### config.mk
export PLATFORM = ihp-sg13g2
export DESIGN_NAME = seq_chunk_adder
export DESIGN_NICKNAME = d
export VERILOG_FILES = /design/src/rtl/seq_chunk_adder.sv
export SDC_FILE = /design/constraint.sdc
export NUM_CORES = 1
export LEC_CHECK = 0
export BUFFER_PORTS_ARGS = -buffer_cell sg13g2_buf_2
export CAP_MARGIN = 20
export CORE_MARGIN = 35
export CORE_UTILIZATION = 40
export CTS_CLUSTER_DIAMETER = 30
export CTS_CLUSTER_SIZE = 4
export DETAILED_ROUTE_END_ITERATION = 8
export PLACE_DENSITY_LB_ADDON = 0.15
export SLEW_MARGIN = 20
export SYNTH_ARGS = -nofsm -noshare
export SYNTH_HDL_FRONTEND = slang
export SYNTH_SLANG_ARGS = --single-unit
### constraint.sdc
create_clock -name clk -period 1.38 [get_ports clk]
set_input_delay 0.276 -clock clk [delete_from_list [all_inputs] [get_ports clk]]
set_output_delay 0.276 -clock clk [all_outputs]
set_load 0.01 [all_outputs]
### src/rtl/seq_chunk_adder.sv
// Multi-cycle adder/subtractor: processes CHUNK bits per clock with the carry kept in a register.
// Latency N+1 cycles from the start edge to done; start is ignored while busy.
module seq_chunk_adder #(
    parameter int WIDTH = 16,
    parameter int CHUNK = 4
) (
    input  logic             clk,
    input  logic             rst,
    input  logic             start,
    input  logic [WIDTH-1:0] a,
    input  logic [WIDTH-1:0] b,
    input  logic             cin,
    input  logic             sub,
    output logic             busy,
    output logic             done,
    output logic [WIDTH-1:0] sum,
    output logic             cout,
    output logic             ovf
);

    localparam int N  = (CHUNK > 0) ? WIDTH / CHUNK : 1;
    localparam int CW = (N > 1) ? $clog2(N) : 1;

    if (WIDTH < 1 || CHUNK < 1 || CHUNK > WIDTH || (WIDTH % CHUNK) != 0) begin : g_bad_params
        $error("seq_chunk_adder: WIDTH must be a positive multiple of CHUNK");
    end

    typedef enum logic [1:0] {
        IDLE = 2'd0,
        RUN  = 2'd1,
        FIN  = 2'd2
    } state_t;

    state_t           state_q, state_d;
    logic [WIDTH-1:0] opa_q, opa_d;
    logic [WIDTH-1:0] opb_q, opb_d;
    logic [WIDTH-1:0] sum_q, sum_d;
    logic [CW-1:0]    cnt_q, cnt_d;
    logic             carry_q, carry_d;
    logic             cmsb_q, cmsb_d;
    logic             cout_q, cout_d;
    logic             ovf_q, ovf_d;
    logic             done_q, done_d;

    logic [CHUNK-1:0] chunk_a;
    logic [CHUNK-1:0] chunk_b;
    logic [CHUNK:0]   chunk_res;
    logic             last_chunk;

    // Operands shift right each RUN cycle so the active chunk is always at the bottom,
    // and results shift in from the top so chunk k lands at bits [k*CHUNK +: CHUNK].
    always_comb begin
        chunk_a    = opa_q[CHUNK-1:0];
        chunk_b    = opb_q[CHUNK-1:0];
        chunk_res  = {1'b0, chunk_a} + {1'b0, chunk_b} + {{CHUNK{1'b0}}, carry_q};
        last_chunk = (cnt_q == CW'(N - 1));

        state_d = state_q;
        opa_d   = opa_q;
        opb_d   = opb_q;
        sum_d   = sum_q;
        cnt_d   = cnt_q;
        carry_d = carry_q;
        cmsb_d  = cmsb_q;
        cout_d  = cout_q;
        ovf_d   = ovf_q;
        done_d  = 1'b0;

        case (state_q)
            IDLE: begin
                if (start) begin
                    opa_d   = a;
                    opb_d   = sub ? ~b : b;
                    carry_d = cin ^ sub;
                    cnt_d   = '0;
                    state_d = RUN;
                end
            end
            RUN: begin
                opa_d   = opa_q >> CHUNK;
                opb_d   = opb_q >> CHUNK;
                sum_d   = WIDTH'({chunk_res[CHUNK-1:0], sum_q} >> CHUNK);
                carry_d = chunk_res[CHUNK];
                cnt_d   = cnt_q + CW'(1);
                if (last_chunk) begin
                    // sum bit = a ^ b ^ carry_in, so the carry into the MSB falls out directly
                    cmsb_d  = chunk_res[CHUNK-1] ^ chunk_a[CHUNK-1] ^ chunk_b[CHUNK-1];
                    state_d = FIN;
                end
            end
            FIN: begin
                done_d  = 1'b1;
                cout_d  = carry_q;
                ovf_d   = cmsb_q ^ carry_q;
                state_d = IDLE;
            end
            default: state_d = IDLE;
        endcase
    end

    always_ff @(posedge clk or posedge rst) begin
        if (rst) begin
            state_q <= IDLE;
            opa_q   <= '0;
            opb_q   <= '0;
            sum_q   <= '0;
            cnt_q   <= '0;
            carry_q <= 1'b0;
            cmsb_q  <= 1'b0;
            cout_q  <= 1'b0;
            ovf_q   <= 1'b0;
            done_q  <= 1'b0;
        end else begin
            state_q <= state_d;
            opa_q   <= opa_d;
            opb_q   <= opb_d;
            sum_q   <= sum_d;
            cnt_q   <= cnt_d;
            carry_q <= carry_d;
            cmsb_q  <= cmsb_d;
            cout_q  <= cout_d;
            ovf_q   <= ovf_d;
            done_q  <= done_d;
        end
    end

    assign busy = (state_q != IDLE);
    assign done = done_q;
    assign sum  = sum_q;
    assign cout = cout_q;
    assign ovf  = ovf_q;

endmodule

==> results of run 1 <==
## layout make-up
cell class / count / area share
clock buffers: 17 / 0.0638
clock inverters: 7 / 0.00620
inverters: 27 / 0.0242
multi-input cells: 181 / 0.318
flip-flops and latches: 57 / 0.455
repair buffers: 94 / 0.133
## worst max path at each step
stage	start	end	slack, ns	depth (start not counted)
after floorplan	rst	carry_q	0.40	1
after global placement	start	opb_q[3]	0.25	6
after detailed placement	start	opb_q[3]	0.25	6
after CTS	state_q[1]	busy	0.12	3
after global routing	state_q[1]	busy	0.06	3
final	state_q[1]	busy	0.15	3
## placed cells by master (no fill, tap or decap)
master / instances
sg13g2_and2_1: 12
sg13g2_mux2_1: 16
sg13g2_a22oi_1: 23
sg13g2_a21oi_1: 28
sg13g2_buf_1: 30
sg13g2_xnor2_1: 18
sg13g2_inv_2: 1
sg13g2_o21ai_1: 20
sg13g2_nor2b_1: 3
sg13g2_buf_2: 62
sg13g2_buf_8: 17
sg13g2_buf_4: 2
sg13g2_xor2_1: 7
sg13g2_or4_1: 1
sg13g2_and3_1: 1
sg13g2_nor2_1: 18
sg13g2_a221oi_1: 1
sg13g2_nand2b_1: 3
sg13g2_inv_1: 33
sg13g2_a21o_1: 3
sg13g2_a21o_2: 2
sg13g2_nand3_1: 1
sg13g2_dfrbpq_1: 57
sg13g2_nor2b_2: 1
sg13g2_or2_1: 2
sg13g2_nand2_1: 17
sg13g2_and4_1: 2
sg13g2_nor3_1: 2
## kinds of logic (layout without fill, tap and decap cells)
logic type      after synthesis  count (layout)  synth area share
flops                        57              57             0.552
buf+inv                      45             145            0.0617
simple gates                 63              63             0.105
mux                          16              16            0.0574
compound gates               77              77             0.152
xor+xnor                     25              25            0.0718
## flip-flops by register name, summed over array words and instances, names as in the netlist
signal	flops
cnt_q	2
state_q	2
opa_q	16
cmsb_q	1
ovf	1
carry_q	1
sum	16
done	1
opb_q	16
cout	1
## routing by layer
metal | GRT usage | wire, µm
Metal5 | 0 | 2
Metal4 | 0 | 41
Metal3 | 0.0673 | 4310
Metal2 | 0.0972 | 5230
## power by group through the flow
stage               clock network (mW)  registers, mW  logic, mW
CTS                               1.40           3.63       2.21
floorplan                            0           3.60       1.54
finish                            1.36           3.62       2.16
detailed placement                   0           3.65       2.20
global placement                     0           3.64       2.18
global route                      1.47           3.69       2.46
## per-stage QoR
| step | util | setup slack, ns | area [µm²] | power [mW] |
|---|---|---|---|---|
| floorplan | - | 0.405 | 5060 | 5.15 |
| global placement | 0.464 | 0.245 | 5710 | 5.82 |
| detailed placement | 0.464 | 0.245 | 5710 | 5.85 |
| CTS | 0.499 | 0.123 | 6140 | 7.24 |
| global route | 0.499 | 0.0609 | 6140 | 7.62 |
| finish | 0.499 | 0.154 | 6140 | 7.14 |
## worst max-delay path: stages (launching register included)
cell and delay, ns:
sg13g2_dfrbpq_1 0.23, sg13g2_buf_1 0.17, sg13g2_or2_1 0.13, sg13g2_buf_2 0.09
==> impl_metrics.prom, run 1 <==
# TYPE chip_impl_metric gauge
chip_impl_metric{name="final_count_of_hold_timing_violations",unit=""} 0
chip_impl_metric{name="filler_cells_inserted",unit=""} 721
chip_impl_metric{name="first_global_vias",unit=""} 2275
chip_impl_metric{name="synthesized_netlist_net_count",unit=""} 320
chip_impl_info{name="synthDominantAreaCellType",value="sg13g2_dfrbpq_1"} 1
chip_impl_info{name="regToRegEndpoint",value="opb_q[3]"} 1
chip_impl_metric{name="critPathRequiredTime",unit="ns"} 1.10
chip_impl_metric{name="clock_skew",unit="ns"} 0.00359
chip_impl_metric{name="cts_sinks",unit=""} 57
chip_impl_metric{name="route.detailed.drc",unit=""} 0
chip_impl_metric{name="leftover_overflow_at_the_end_of_global_routing",unit=""} 0
chip_impl_metric{name="synth.ff_latch_count",unit=""} 57
chip_impl_metric{name="tap-cell-count",unit=""} 0
chip_impl_metric{name="grt_pass1_wl",unit="mm"} 14.9
chip_impl_metric{name="synth.yosys.warnings",unit=""} 1
chip_impl_metric{name="cts_hold_buf",unit=""} 0
chip_impl_metric{name="grt_antenna_before_repair",unit=""} 0
chip_impl_metric{name="timing.critical_path.arrival",unit="ns"} 0.95
chip_impl_metric{name="power.internal",unit="mW"} 5.28
chip_impl_metric{name="clkTransAtPathRegs",unit="ns"} 0.03
chip_impl_metric{name="total_leakage_power",unit="nW"} 421
chip_impl_metric{name="rrSetupSlack",unit="ns"} 0.24
chip_impl_metric{name="pwr_density_cell",unit="mW/mm²"} 1160
chip_impl_metric{name="max_slew_margin",unit=""} 0.892
chip_impl_metric{name="totalNegativeSetupSlack",unit="ns"} 0
chip_impl_metric{name="chipHeight",unit="µm"} 182
chip_impl_metric{name="initial_core_util",unit=""} 0.411
chip_impl_metric{name="maxCapViolCount",unit=""} 0
chip_impl_info{name="yosysMostFrequentCell",value="sg13g2_dfrbpq_1"} 1
chip_impl_info{name="kind_of_start_point_of_the_critical_path",value="flip-flop"} 1
chip_impl_metric{name="synth.avg_cell_area",unit="µm²"} 17.9
chip_impl_metric{name="cts_setup_buffers",unit=""} 0
chip_impl_metric{name="vias",unit=""} 2124
chip_impl_metric{name="netlist.area_leader.share",unit=""} 0.552
chip_impl_metric{name="clock_power_share",unit=""} 0.191
chip_impl_info{name="path_type_of_the_worst_min_delay_path",value="primary input to flip-flop"} 1
chip_impl_metric{name="dieArea",unit="mm²"} 0.0333
chip_impl_info{name="cts_tree",value="built"} 1
chip_impl_metric{name="vias_per_cell",unit=""} 5.55
chip_impl_metric{name="synthCells",unit=""} 283
chip_impl_metric{name="final_period_minus_worst_setup_slack",unit="ns"} 1.23
chip_impl_metric{name="floorplan.rows",unit=""} 29
chip_impl_info{name="root_buffer",value="sg13g2_buf_4"} 1
chip_impl_metric{name="multi_input_comb_area",unit="mm²"} 0.00195
chip_impl_metric{name="detailedRoute.firstIterationViolations",unit=""} 73
chip_impl_metric{name="cts_buffer_depth",unit=""} 2
chip_impl_metric{name="cts_made_buffers",unit=""} 17
chip_impl_metric{name="register_area",unit="mm²"} 0.00279
chip_impl_info{name="grt_setup_unrepaired",value="no"} 1
chip_impl_info{name="result_of_the_run",value="finished with violations"} 1
chip_impl_metric{name="total_i_o_pin_count",unit=""} 57
chip_impl_metric{name="worst_r2r_path_depth",unit=""} 6
chip_impl_metric{name="worstHoldPathCells",unit=""} 3
chip_impl_metric{name="timing.final.max_slew_violations",unit=""} 0
chip_impl_metric{name="final-instance-count-excl-fill",unit=""} 383
chip_impl_metric{name="synthDistinctLibCells",unit=""} 26
chip_impl_info{name="failed_checks",value="max-fanout violations"} 1
chip_impl_info{name="reg2reg_from",value="state_q[0]"} 1
chip_impl_metric{name="finalWeightedCongestion",unit=""} 0.502
chip_impl_info{name="critical_path_type",value="flip-flop to primary output"} 1
chip_impl_info{name="synth_top_flop_cell",value="sg13g2_dfrbpq_1"} 1
chip_impl_metric{name="fraction_of_final_layout_cells_sized_beyond_drive_strength_1",unit=""} 0.222
chip_impl_metric{name="die_x",unit="µm"} 182
chip_impl_metric{name="net-switching-power",unit="mW"} 1.85
chip_impl_metric{name="fin_hold_ws",unit="ns"} 0.120
chip_impl_metric{name="max_freq",unit="MHz"} 816
chip_impl_metric{name="placeableCoreArea",unit="mm²"} 0.0123
chip_impl_metric{name="seq_power_share",unit=""} 0.507
chip_impl_info{name="netlist_top_cells_area",value="sg13g2_dfrbpq_1 (55%), sg13g2_mux2_1 (5.7%), sg13g2_xnor2_1 (5.2%)"} 1
chip_impl_metric{name="place_hpwl",unit="mm"} 7.64
chip_impl_metric{name="peakVddDrop",unit="µV"} 12000
chip_impl_metric{name="share_comb_of_total_power",unit=""} 0.302
chip_impl_metric{name="area_growth",unit="%"} 21.5
chip_impl_metric{name="clk-insertion-delay-late",unit="ns"} 0.33
chip_impl_metric{name="setup_violations",unit=""} 0
chip_impl_info{name="min-delay-start",value="a[15]"} 1
chip_impl_metric{name="post_cts_resize_count",unit=""} 0
chip_impl_metric{name="antennaDiodeCount",unit=""} 0
chip_impl_metric{name="dpl.cell_count",unit=""} 359
chip_impl_metric{name="clock_tree.htree_level_count",unit=""} 4
chip_impl_metric{name="totalWireLength",unit="mm"} 9.58
chip_impl_info{name="synth.cells.most_frequent",value="sg13g2_dfrbpq_1 (57), sg13g2_a21oi_1 (28), sg13g2_inv_1 (27), sg13g2_a22oi_1 (23), sg13g2_o21ai_1 (20)"} 1
chip_impl_metric{name="power.share.switching",unit=""} 0.260
chip_impl_metric{name="timing_worst_slew_pin_value",unit="ns"} 0.271
chip_impl_metric{name="max_fanout_violation_count",unit=""} 1
chip_impl_metric{name="grt_usage",unit=""} 0.0404
chip_impl_info{name="worst_setup_path_end_kind",value="primary output"} 1
chip_impl_metric{name="mapped_area",unit="mm²"} 0.00506
chip_impl_metric{name="ys_seq_area_frac",unit=""} 0.552
chip_impl_metric{name="wl_per_cell",unit="µm"} 25.0
chip_impl_metric{name="fin_nets",unit=""} 415
chip_impl_metric{name="antenna_left",unit=""} 0
chip_impl_metric{name="first_pass_iters",unit=""} 5
chip_impl_metric{name="critical_path.max_fanout",unit=""} 7
chip_impl_info{name="hold_end",value="opa_q[15]"} 1
chip_impl_metric{name="period_share",unit=""} 0.888
chip_impl_metric{name="grt_start_max_net_pins",unit=""} 17
chip_impl_metric{name="port_buffers",unit=""} 56
Note: power is estimated with default switching activity, not from simulation.
==> inputs of run 2 (changes only) <==
==> constraint.sdc (replaced) <==
create_clock -name clk -period 1.38 [get_ports clk]
set_input_delay 0.138 -clock clk [delete_from_list [all_inputs] [get_ports clk]]
set_output_delay 0.138 -clock clk [all_outputs]
set_load 0.01 [all_outputs]
==> impl_metrics.prom, run 2 (synthesis results as in run 1) <==
# TYPE chip_impl_metric gauge
chip_impl_info{name="critical_path_type",value="flip-flop to flip-flop"} 1
chip_impl_metric{name="totalWireLength",unit="mm"} 9.79
chip_impl_metric{name="share_comb_of_total_power",unit=""} 0.299
chip_impl_metric{name="pwr_density_cell",unit="mW/mm²"} 1140
chip_impl_metric{name="timing.critical_path.arrival",unit="ns"} 1.32
chip_impl_metric{name="first_pass_iters",unit=""} 4
chip_impl_metric{name="max_slew_margin",unit=""} 0.901
chip_impl_metric{name="tap-cell-count",unit=""} 0
chip_impl_info{name="regToRegEndpoint",value="opb_q[3]"} 1
chip_impl_info{name="critPathMostFrequentCell",value="sg13g2_buf_1"} 1
chip_impl_metric{name="first_global_vias",unit=""} 2337
chip_impl_metric{name="dpl.cell_count",unit=""} 356
chip_impl_metric{name="timing_worst_slew_pin_value",unit="ns"} 0.249
chip_impl_metric{name="leftover_overflow_at_the_end_of_global_routing",unit=""} 0
chip_impl_metric{name="totalNegativeSetupSlack",unit="ns"} 0
chip_impl_metric{name="fin_area",unit="mm²"} 0.00624
chip_impl_metric{name="grt_usage",unit=""} 0.0412
chip_impl_metric{name="setup_violations",unit=""} 0
chip_impl_metric{name="filler_cells_inserted",unit=""} 738
chip_impl_metric{name="multi_input_comb_area",unit="mm²"} 0.00195
chip_impl_info{name="min-delay-start",value="a[7]"} 1
chip_impl_metric{name="floorplan.rows",unit=""} 29
chip_impl_metric{name="placeableCoreArea",unit="mm²"} 0.0123
chip_impl_metric{name="clock_power_share",unit=""} 0.192
chip_impl_info{name="mostFrequentLayoutCell",value="sg13g2_buf_2"} 1
chip_impl_metric{name="clkTransAtPathRegs",unit="ns"} 0.03
chip_impl_metric{name="clk-insertion-delay-late",unit="ns"} 0.33
chip_impl_metric{name="area_growth",unit="%"} 23.4
chip_impl_info{name="result_of_the_run",value="finished with violations"} 1
chip_impl_info{name="kind_of_start_point_of_the_critical_path",value="flip-flop"} 1
chip_impl_metric{name="final_count_of_hold_timing_violations",unit=""} 0
chip_impl_metric{name="final-instance-count-excl-fill",unit=""} 389
chip_impl_metric{name="register_area",unit="mm²"} 0.00279
chip_impl_info{name="final_cell_mix",value="sg13g2_buf_2 (62), sg13g2_dfrbpq_1 (57), sg13g2_inv_1 (34)"} 1
chip_impl_metric{name="dieArea",unit="mm²"} 0.0333
chip_impl_metric{name="cts_made_buffers",unit=""} 17
chip_impl_metric{name="fraction_of_final_layout_cells_sized_beyond_drive_strength_1",unit=""} 0.211
chip_impl_metric{name="fin_nets",unit=""} 421
chip_impl_metric{name="power.internal",unit="mW"} 5.26
chip_impl_metric{name="final_period_minus_worst_setup_slack",unit="ns"} 1.12
chip_impl_metric{name="rrSetupSlack",unit="ns"} 0.26
chip_impl_metric{name="antennaDiodeCount",unit=""} 0
chip_impl_info{name="worst_setup_path_end_kind",value="flip-flop"} 1
chip_impl_metric{name="initial_core_util",unit=""} 0.411
chip_impl_info{name="hold_end",value="opa_q[7]"} 1
chip_impl_metric{name="critical_path.max_fanout",unit=""} 8
chip_impl_metric{name="grt_pass1_wl",unit="mm"} 15.3
chip_impl_metric{name="cts_sinks",unit=""} 57
chip_impl_metric{name="placement.setup.worst_slack",unit="ns"} 0.263
chip_impl_metric{name="power",unit="mW"} 7.13
chip_impl_metric{name="utilization",unit=""} 0.507
chip_impl_metric{name="period_share",unit=""} 0.809
chip_impl_metric{name="maxCapViolCount",unit=""} 0
chip_impl_metric{name="clock_skew",unit="ns"} 0.00451
chip_impl_info{name="root_buffer",value="sg13g2_buf_4"} 1
chip_impl_metric{name="seq_power_share",unit=""} 0.510
chip_impl_info{name="cts_tree",value="built"} 1
chip_impl_metric{name="max_freq",unit="MHz"} 895
chip_impl_metric{name="total_i_o_pin_count",unit=""} 57
chip_impl_metric{name="port_buffers",unit=""} 56
chip_impl_metric{name="cts_buffer_depth",unit=""} 2
chip_impl_info{name="grt_setup_unrepaired",value="no"} 1
chip_impl_metric{name="timing.final.max_slew_violations",unit=""} 0
chip_impl_metric{name="grt_antenna_before_repair",unit=""} 0
chip_impl_metric{name="total_leakage_power",unit="nW"} 410
chip_impl_metric{name="place_hpwl",unit="mm"} 7.65
chip_impl_metric{name="worst_r2r_path_depth",unit=""} 7
chip_impl_metric{name="clock_tree.htree_level_count",unit=""} 4
chip_impl_info{name="critical_path.cell_chain",value="buf_1 > buf_1 > nor2b_1 > buf_1 > a22oi_1 > nor2_1 > a21oi_1"} 1
chip_impl_metric{name="die_x",unit="µm"} 182
chip_impl_metric{name="wl_per_cell",unit="µm"} 25.2
chip_impl_metric{name="standard_cell_area_after_detailed_placement",unit="mm²"} 0.00566
chip_impl_metric{name="post-route-worst-setup-slack",unit="ns"} 0.263
chip_impl_metric{name="net-switching-power",unit="mW"} 1.86
chip_impl_metric{name="fin_hold_ws",unit="ns"} 0.0176
chip_impl_info{name="path_type_of_the_worst_min_delay_path",value="primary input to flip-flop"} 1
chip_impl_metric{name="critPathRequiredTime",unit="ns"} 1.59
chip_impl_metric{name="vias_per_cell",unit=""} 5.59
chip_impl_metric{name="detailedRoute.firstIterationViolations",unit=""} 87
chip_impl_metric{name="antenna_left",unit=""} 0
chip_impl_info{name="reg2reg_from",value="state_q[0]"} 1
chip_impl_metric{name="max_fanout_violation_count",unit=""} 1
chip_impl_metric{name="peakVddDrop",unit="µV"} 12800
chip_impl_info{name="failed_checks",value="max-fanout violations"} 1
chip_impl_metric{name="grt_start_max_net_pins",unit=""} 17
chip_impl_metric{name="crit_path_max_incr_delay",unit="ns"} 0.23
chip_impl_metric{name="finalWeightedCongestion",unit=""} 0.500
chip_impl_metric{name="vias",unit=""} 2176
chip_impl_metric{name="power.share.switching",unit=""} 0.262
chip_impl_info{name="critical_path.slowest_cell",value="sg13g2_dfrbpq_1"} 1
chip_impl_metric{name="worstHoldPathCells",unit=""} 3
chip_impl_metric{name="route.detailed.drc",unit=""} 0
chip_impl_metric{name="chipHeight",unit="µm"} 182
-- run 2: cell count changes in the layout (fill, tap and decap cells not counted) --
cell                  before  now
sg13g2_dlygate4sd3_1       0    9
sg13g2_inv_1              33   34
sg13g2_buf_4               2    1
sg13g2_buf_1              30   29
sg13g2_inv_2               1    0
sg13g2_buf_8              17   16
-- run 2: power groups by stage --
| stage | logic, mW | registers [mW] | clock network [mW] |
|---|---|---|---|
| global route | 2.42 | 3.70 | 1.48 |
| floorplan | 1.54 | 3.61 | 0 |
| global placement | 2.13 | 3.66 | 0 |
| finish | 2.13 | 3.63 | 1.37 |
| CTS | 2.17 | 3.64 | 1.40 |
| detailed placement | 2.15 | 3.66 | 0 |
-- run 2: critical path, delay by kind of cell (launching register included) --
kind,cells,cell delay (ns)
AOI/OAI and AO/OA,2,0.19
and+or+nand+nor,2,0.13
DFF,1,0.23
buffers and inverters,3,0.45
-- run 2: metal layers --
layer / routed length [µm] / track usage / part of all wire / vias up
Metal1: - / - / - / 1203
Metal2: 5330 / 0.102 / 0.54 / 959
Metal3: 4410 / 0.0663 / 0.45 / 14
Metal4: 47 / 0 / 0.0048 / 0
Metal5: 0 / 0 / 0 / -
-- run 2: what timing repair did --
| action | in CTS | in global routing |
|---|---|---|
| setup buffers | 0 | 0 |
| hold buffers | 5 | 4 |
| resized for setup | 0 | 0 |
| endpoints found under the hold margin | 5 | 4 |
-- run 2: worst max path at each step --
stage,endpoint,slack [ns],depth (start not counted),startpoint
floorplan,carry_q,0.03,1,rst
global placement,opb_q[3],0.31,7,state_q[0]
detailed placement,opb_q[3],0.26,7,state_q[0]
CTS,opb_q[3],0.25,7,state_q[0]
global route,opb_q[8],0.13,7,state_q[0]
finish,opb_q[3],0.26,7,state_q[0]
-- run 2: layout make-up --
class | instances | area share
clock buffers | 17 | 0.0628
clock inverters | 7 | 0.00610
inverters | 27 | 0.0235
multi-input cells | 181 | 0.313
flip-flops and latches | 57 | 0.447
repair buffers | 100 | 0.147
==> inputs of run 3 (changes only) <==
clock period = 1 ns   (was 1.38 ns; I/O delays follow)
==> impl_metrics.prom, run 3 (synthesis results as in run 1) <==
# TYPE chip_impl_metric gauge
chip_impl_metric{name="first_pass_iters",unit=""} 4
chip_impl_metric{name="register_area",unit="mm²"} 0.00280
chip_impl_metric{name="area_growth",unit="%"} 30.1
chip_impl_info{name="min-delay-start",value="b[15]"} 1
chip_impl_metric{name="worst_r2r_path_depth",unit=""} 4
chip_impl_metric{name="clock_skew",unit="ns"} 0.00385
chip_impl_metric{name="first_global_vias",unit=""} 2386
chip_impl_metric{name="antenna_left",unit=""} 0
chip_impl_metric{name="total_i_o_pin_count",unit=""} 57
chip_impl_metric{name="max_slew_margin",unit=""} 0.904
chip_impl_metric{name="total_leakage_power",unit="nW"} 401
chip_impl_metric{name="grt_pass1_wl",unit="mm"} 15.4
chip_impl_metric{name="critPathRequiredTime",unit="ns"} 0.90
chip_impl_metric{name="setup_violations",unit=""} 0
chip_impl_metric{name="cts_buffer_depth",unit=""} 2
chip_impl_metric{name="dieArea",unit="mm²"} 0.0333
chip_impl_metric{name="port_buffers",unit=""} 56
chip_impl_metric{name="timing.critical_path.arrival",unit="ns"} 0.85
chip_impl_metric{name="utilization",unit=""} 0.534
chip_impl_metric{name="finalWeightedCongestion",unit=""} 0.503
chip_impl_metric{name="final_period_minus_worst_setup_slack",unit="ns"} 0.954
chip_impl_metric{name="clk-insertion-delay-late",unit="ns"} 0.33
chip_impl_metric{name="route.metal3.wl",unit="mm"} 4.37
chip_impl_info{name="hold_end",value="opb_q[15]"} 1
chip_impl_metric{name="filler_cells_inserted",unit=""} 700
chip_impl_metric{name="clkTransAtPathRegs",unit="ns"} 0.03
chip_impl_info{name="result_of_the_run",value="finished with violations"} 1
chip_impl_metric{name="fin_nets",unit=""} 443
chip_impl_metric{name="route.detailed.drc",unit=""} 0
chip_impl_info{name="regToRegEndpoint",value="sum[15]"} 1
chip_impl_info{name="setup.worst_path.start",value="state_q[0]"} 1
chip_impl_metric{name="antennaDiodeCount",unit=""} 0
chip_impl_metric{name="cts_sinks",unit=""} 57
chip_impl_metric{name="cts_made_buffers",unit=""} 17
chip_impl_metric{name="vias",unit=""} 2237
chip_impl_metric{name="leftover_overflow_at_the_end_of_global_routing",unit=""} 0
chip_impl_info{name="path_type_of_the_worst_min_delay_path",value="primary input to flip-flop"} 1
chip_impl_metric{name="clock_tree.htree_level_count",unit=""} 4
chip_impl_metric{name="fin_hold_ws",unit="ns"} 0.0332
chip_impl_info{name="kind_of_start_point_of_the_critical_path",value="flip-flop"} 1
chip_impl_metric{name="dpl.cell_count",unit=""} 366
chip_impl_metric{name="multi_input_comb_area",unit="mm²"} 0.00196
chip_impl_metric{name="timing.final.max_slew_violations",unit=""} 0
chip_impl_metric{name="timing_worst_slew_pin_value",unit="ns"} 0.241
chip_impl_metric{name="max_fanout_violation_count",unit=""} 1
chip_impl_info{name="reg2reg_from",value="carry_q"} 1
chip_impl_metric{name="critical_path.max_fanout",unit=""} 8
chip_impl_metric{name="detailedRoute.firstIterationViolations",unit=""} 83
chip_impl_metric{name="maxCapViolCount",unit=""} 0
chip_impl_metric{name="vias_per_cell",unit=""} 5.44
chip_impl_metric{name="grt_start_max_net_pins",unit=""} 17
chip_impl_info{name="critical_path_type",value="flip-flop to primary output"} 1
chip_impl_metric{name="max_freq",unit="MHz"} 1050
chip_impl_info{name="mostFrequentLayoutCell",value="sg13g2_buf_2"} 1
chip_impl_metric{name="place_hpwl",unit="mm"} 7.79
chip_impl_metric{name="floorplan.rows",unit=""} 29
chip_impl_metric{name="wl_metal2",unit="mm"} 5.50
chip_impl_metric{name="final_count_of_hold_timing_violations",unit=""} 0
chip_impl_metric{name="standard_cell_area_after_detailed_placement",unit="mm²"} 0.00583
chip_impl_metric{name="peakVddDrop",unit="µV"} 14500
chip_impl_info{name="cts_tree",value="built"} 1
chip_impl_metric{name="totalWireLength",unit="mm"} 9.92
chip_impl_metric{name="initial_core_util",unit=""} 0.411
chip_impl_info{name="worst_setup_path_end_kind",value="primary output"} 1
chip_impl_metric{name="fraction_of_final_layout_cells_sized_beyond_drive_strength_1",unit=""} 0.241
chip_impl_info{name="final_cell_mix",value="sg13g2_buf_2 (69), sg13g2_dfrbpq_1 (55), sg13g2_inv_1 (33)"} 1
chip_impl_metric{name="pwr_density_cell",unit="mW/mm²"} 1550
chip_impl_metric{name="chipHeight",unit="µm"} 182
chip_impl_metric{name="placeableCoreArea",unit="mm²"} 0.0123
chip_impl_metric{name="final-instance-count-excl-fill",unit=""} 411
chip_impl_metric{name="grt_usage",unit=""} 0.0413
chip_impl_info{name="grt_setup_unrepaired",value="yes"} 1
chip_impl_info{name="root_buffer",value="sg13g2_buf_4"} 1
chip_impl_metric{name="wl_per_cell",unit="µm"} 24.1
chip_impl_metric{name="tap-cell-count",unit=""} 0
chip_impl_metric{name="grt_antenna_before_repair",unit=""} 0
chip_impl_metric{name="dr_wl_metal4",unit="µm"} 54
chip_impl_info{name="failed_checks",value="max-fanout violations"} 1
chip_impl_metric{name="period_share",unit=""} 0.954
chip_impl_metric{name="die_x",unit="µm"} 182
chip_impl_metric{name="fin_area",unit="mm²"} 0.00658
chip_impl_metric{name="power",unit="mW"} 10.2
chip_impl_metric{name="rrSetupSlack",unit="ns"} 0.07
chip_impl_metric{name="worstHoldPathCells",unit=""} 4
## run 3: changes by cell type in the layout (fill, tap and decap cells not counted), sizes merged
cell,delta
dlygate4sd3,+6
buf,+16
## run 3: cell type report
cell class | count | share of cell area
Inverter | 27 | 0.0226
Sequential cell | 57 | 0.425
Clock inverter | 7 | 0.00579
Timing Repair Buffer | 122 | 0.189
Clock buffer | 17 | 0.0596
Multi-Input combinational cell | 181 | 0.298
## run 3: power breakdown
group          switching, mW  internal, mW
registers              0.422          4.58
logic                   1.56          1.74
clock network          0.671          1.22
total                   2.65          7.54
## run 3: worst max path at each step
stage                           to  slack (ns)  depth (start not counted)
after floorplan            sum[15]        0.09                          5
after global placement    opa_q[2]        0.06                          6
after detailed placement  opa_q[9]        0.02                          6
after CTS                     busy        0.02                          3
after global routing          busy       -0.03                          3
final                         busy        0.05                          3
## run 3: repair_timing
item                                    4_1_cts  5_1_grt
hold buffers                                 15        0
pin swaps                                     0        1
hold endpoints to repair                     15        0
setup buffers                                 0        6
cloned                                        0        0
endpoints found under the setup margin        1       11
resized for setup                             2        4
## run 3: per-layer routing
metal / global-route usage / vias up / share of wire
Metal1: - / 1255 / -
Metal2: 0.104 / 964 / 0.55
Metal3: 0.0654 / 18 / 0.44
Metal4: 0 / 0 / 0.0054
Metal5: 0 / - / 0
## run 3: critical path, cell delays in order (launching register included)
cell and delay [ns]:
sg13g2_dfrbpq_2 0.22, sg13g2_buf_8 0.09, sg13g2_or2_1 0.12, sg13g2_buf_2 0.09
## run 3: per-stage QoR
stage | setup WS [ns] | TNS [ns]
2_1_floorplan | 0.0855 | 0
3_3_place_gp | 0.0630 | 0
3_5_place_dp | 0.0228 | 0
4_1_cts | 0.0220 | 0
5_1_grt | -0.0316 | -0.0316
6_report | 0.0461 | 0
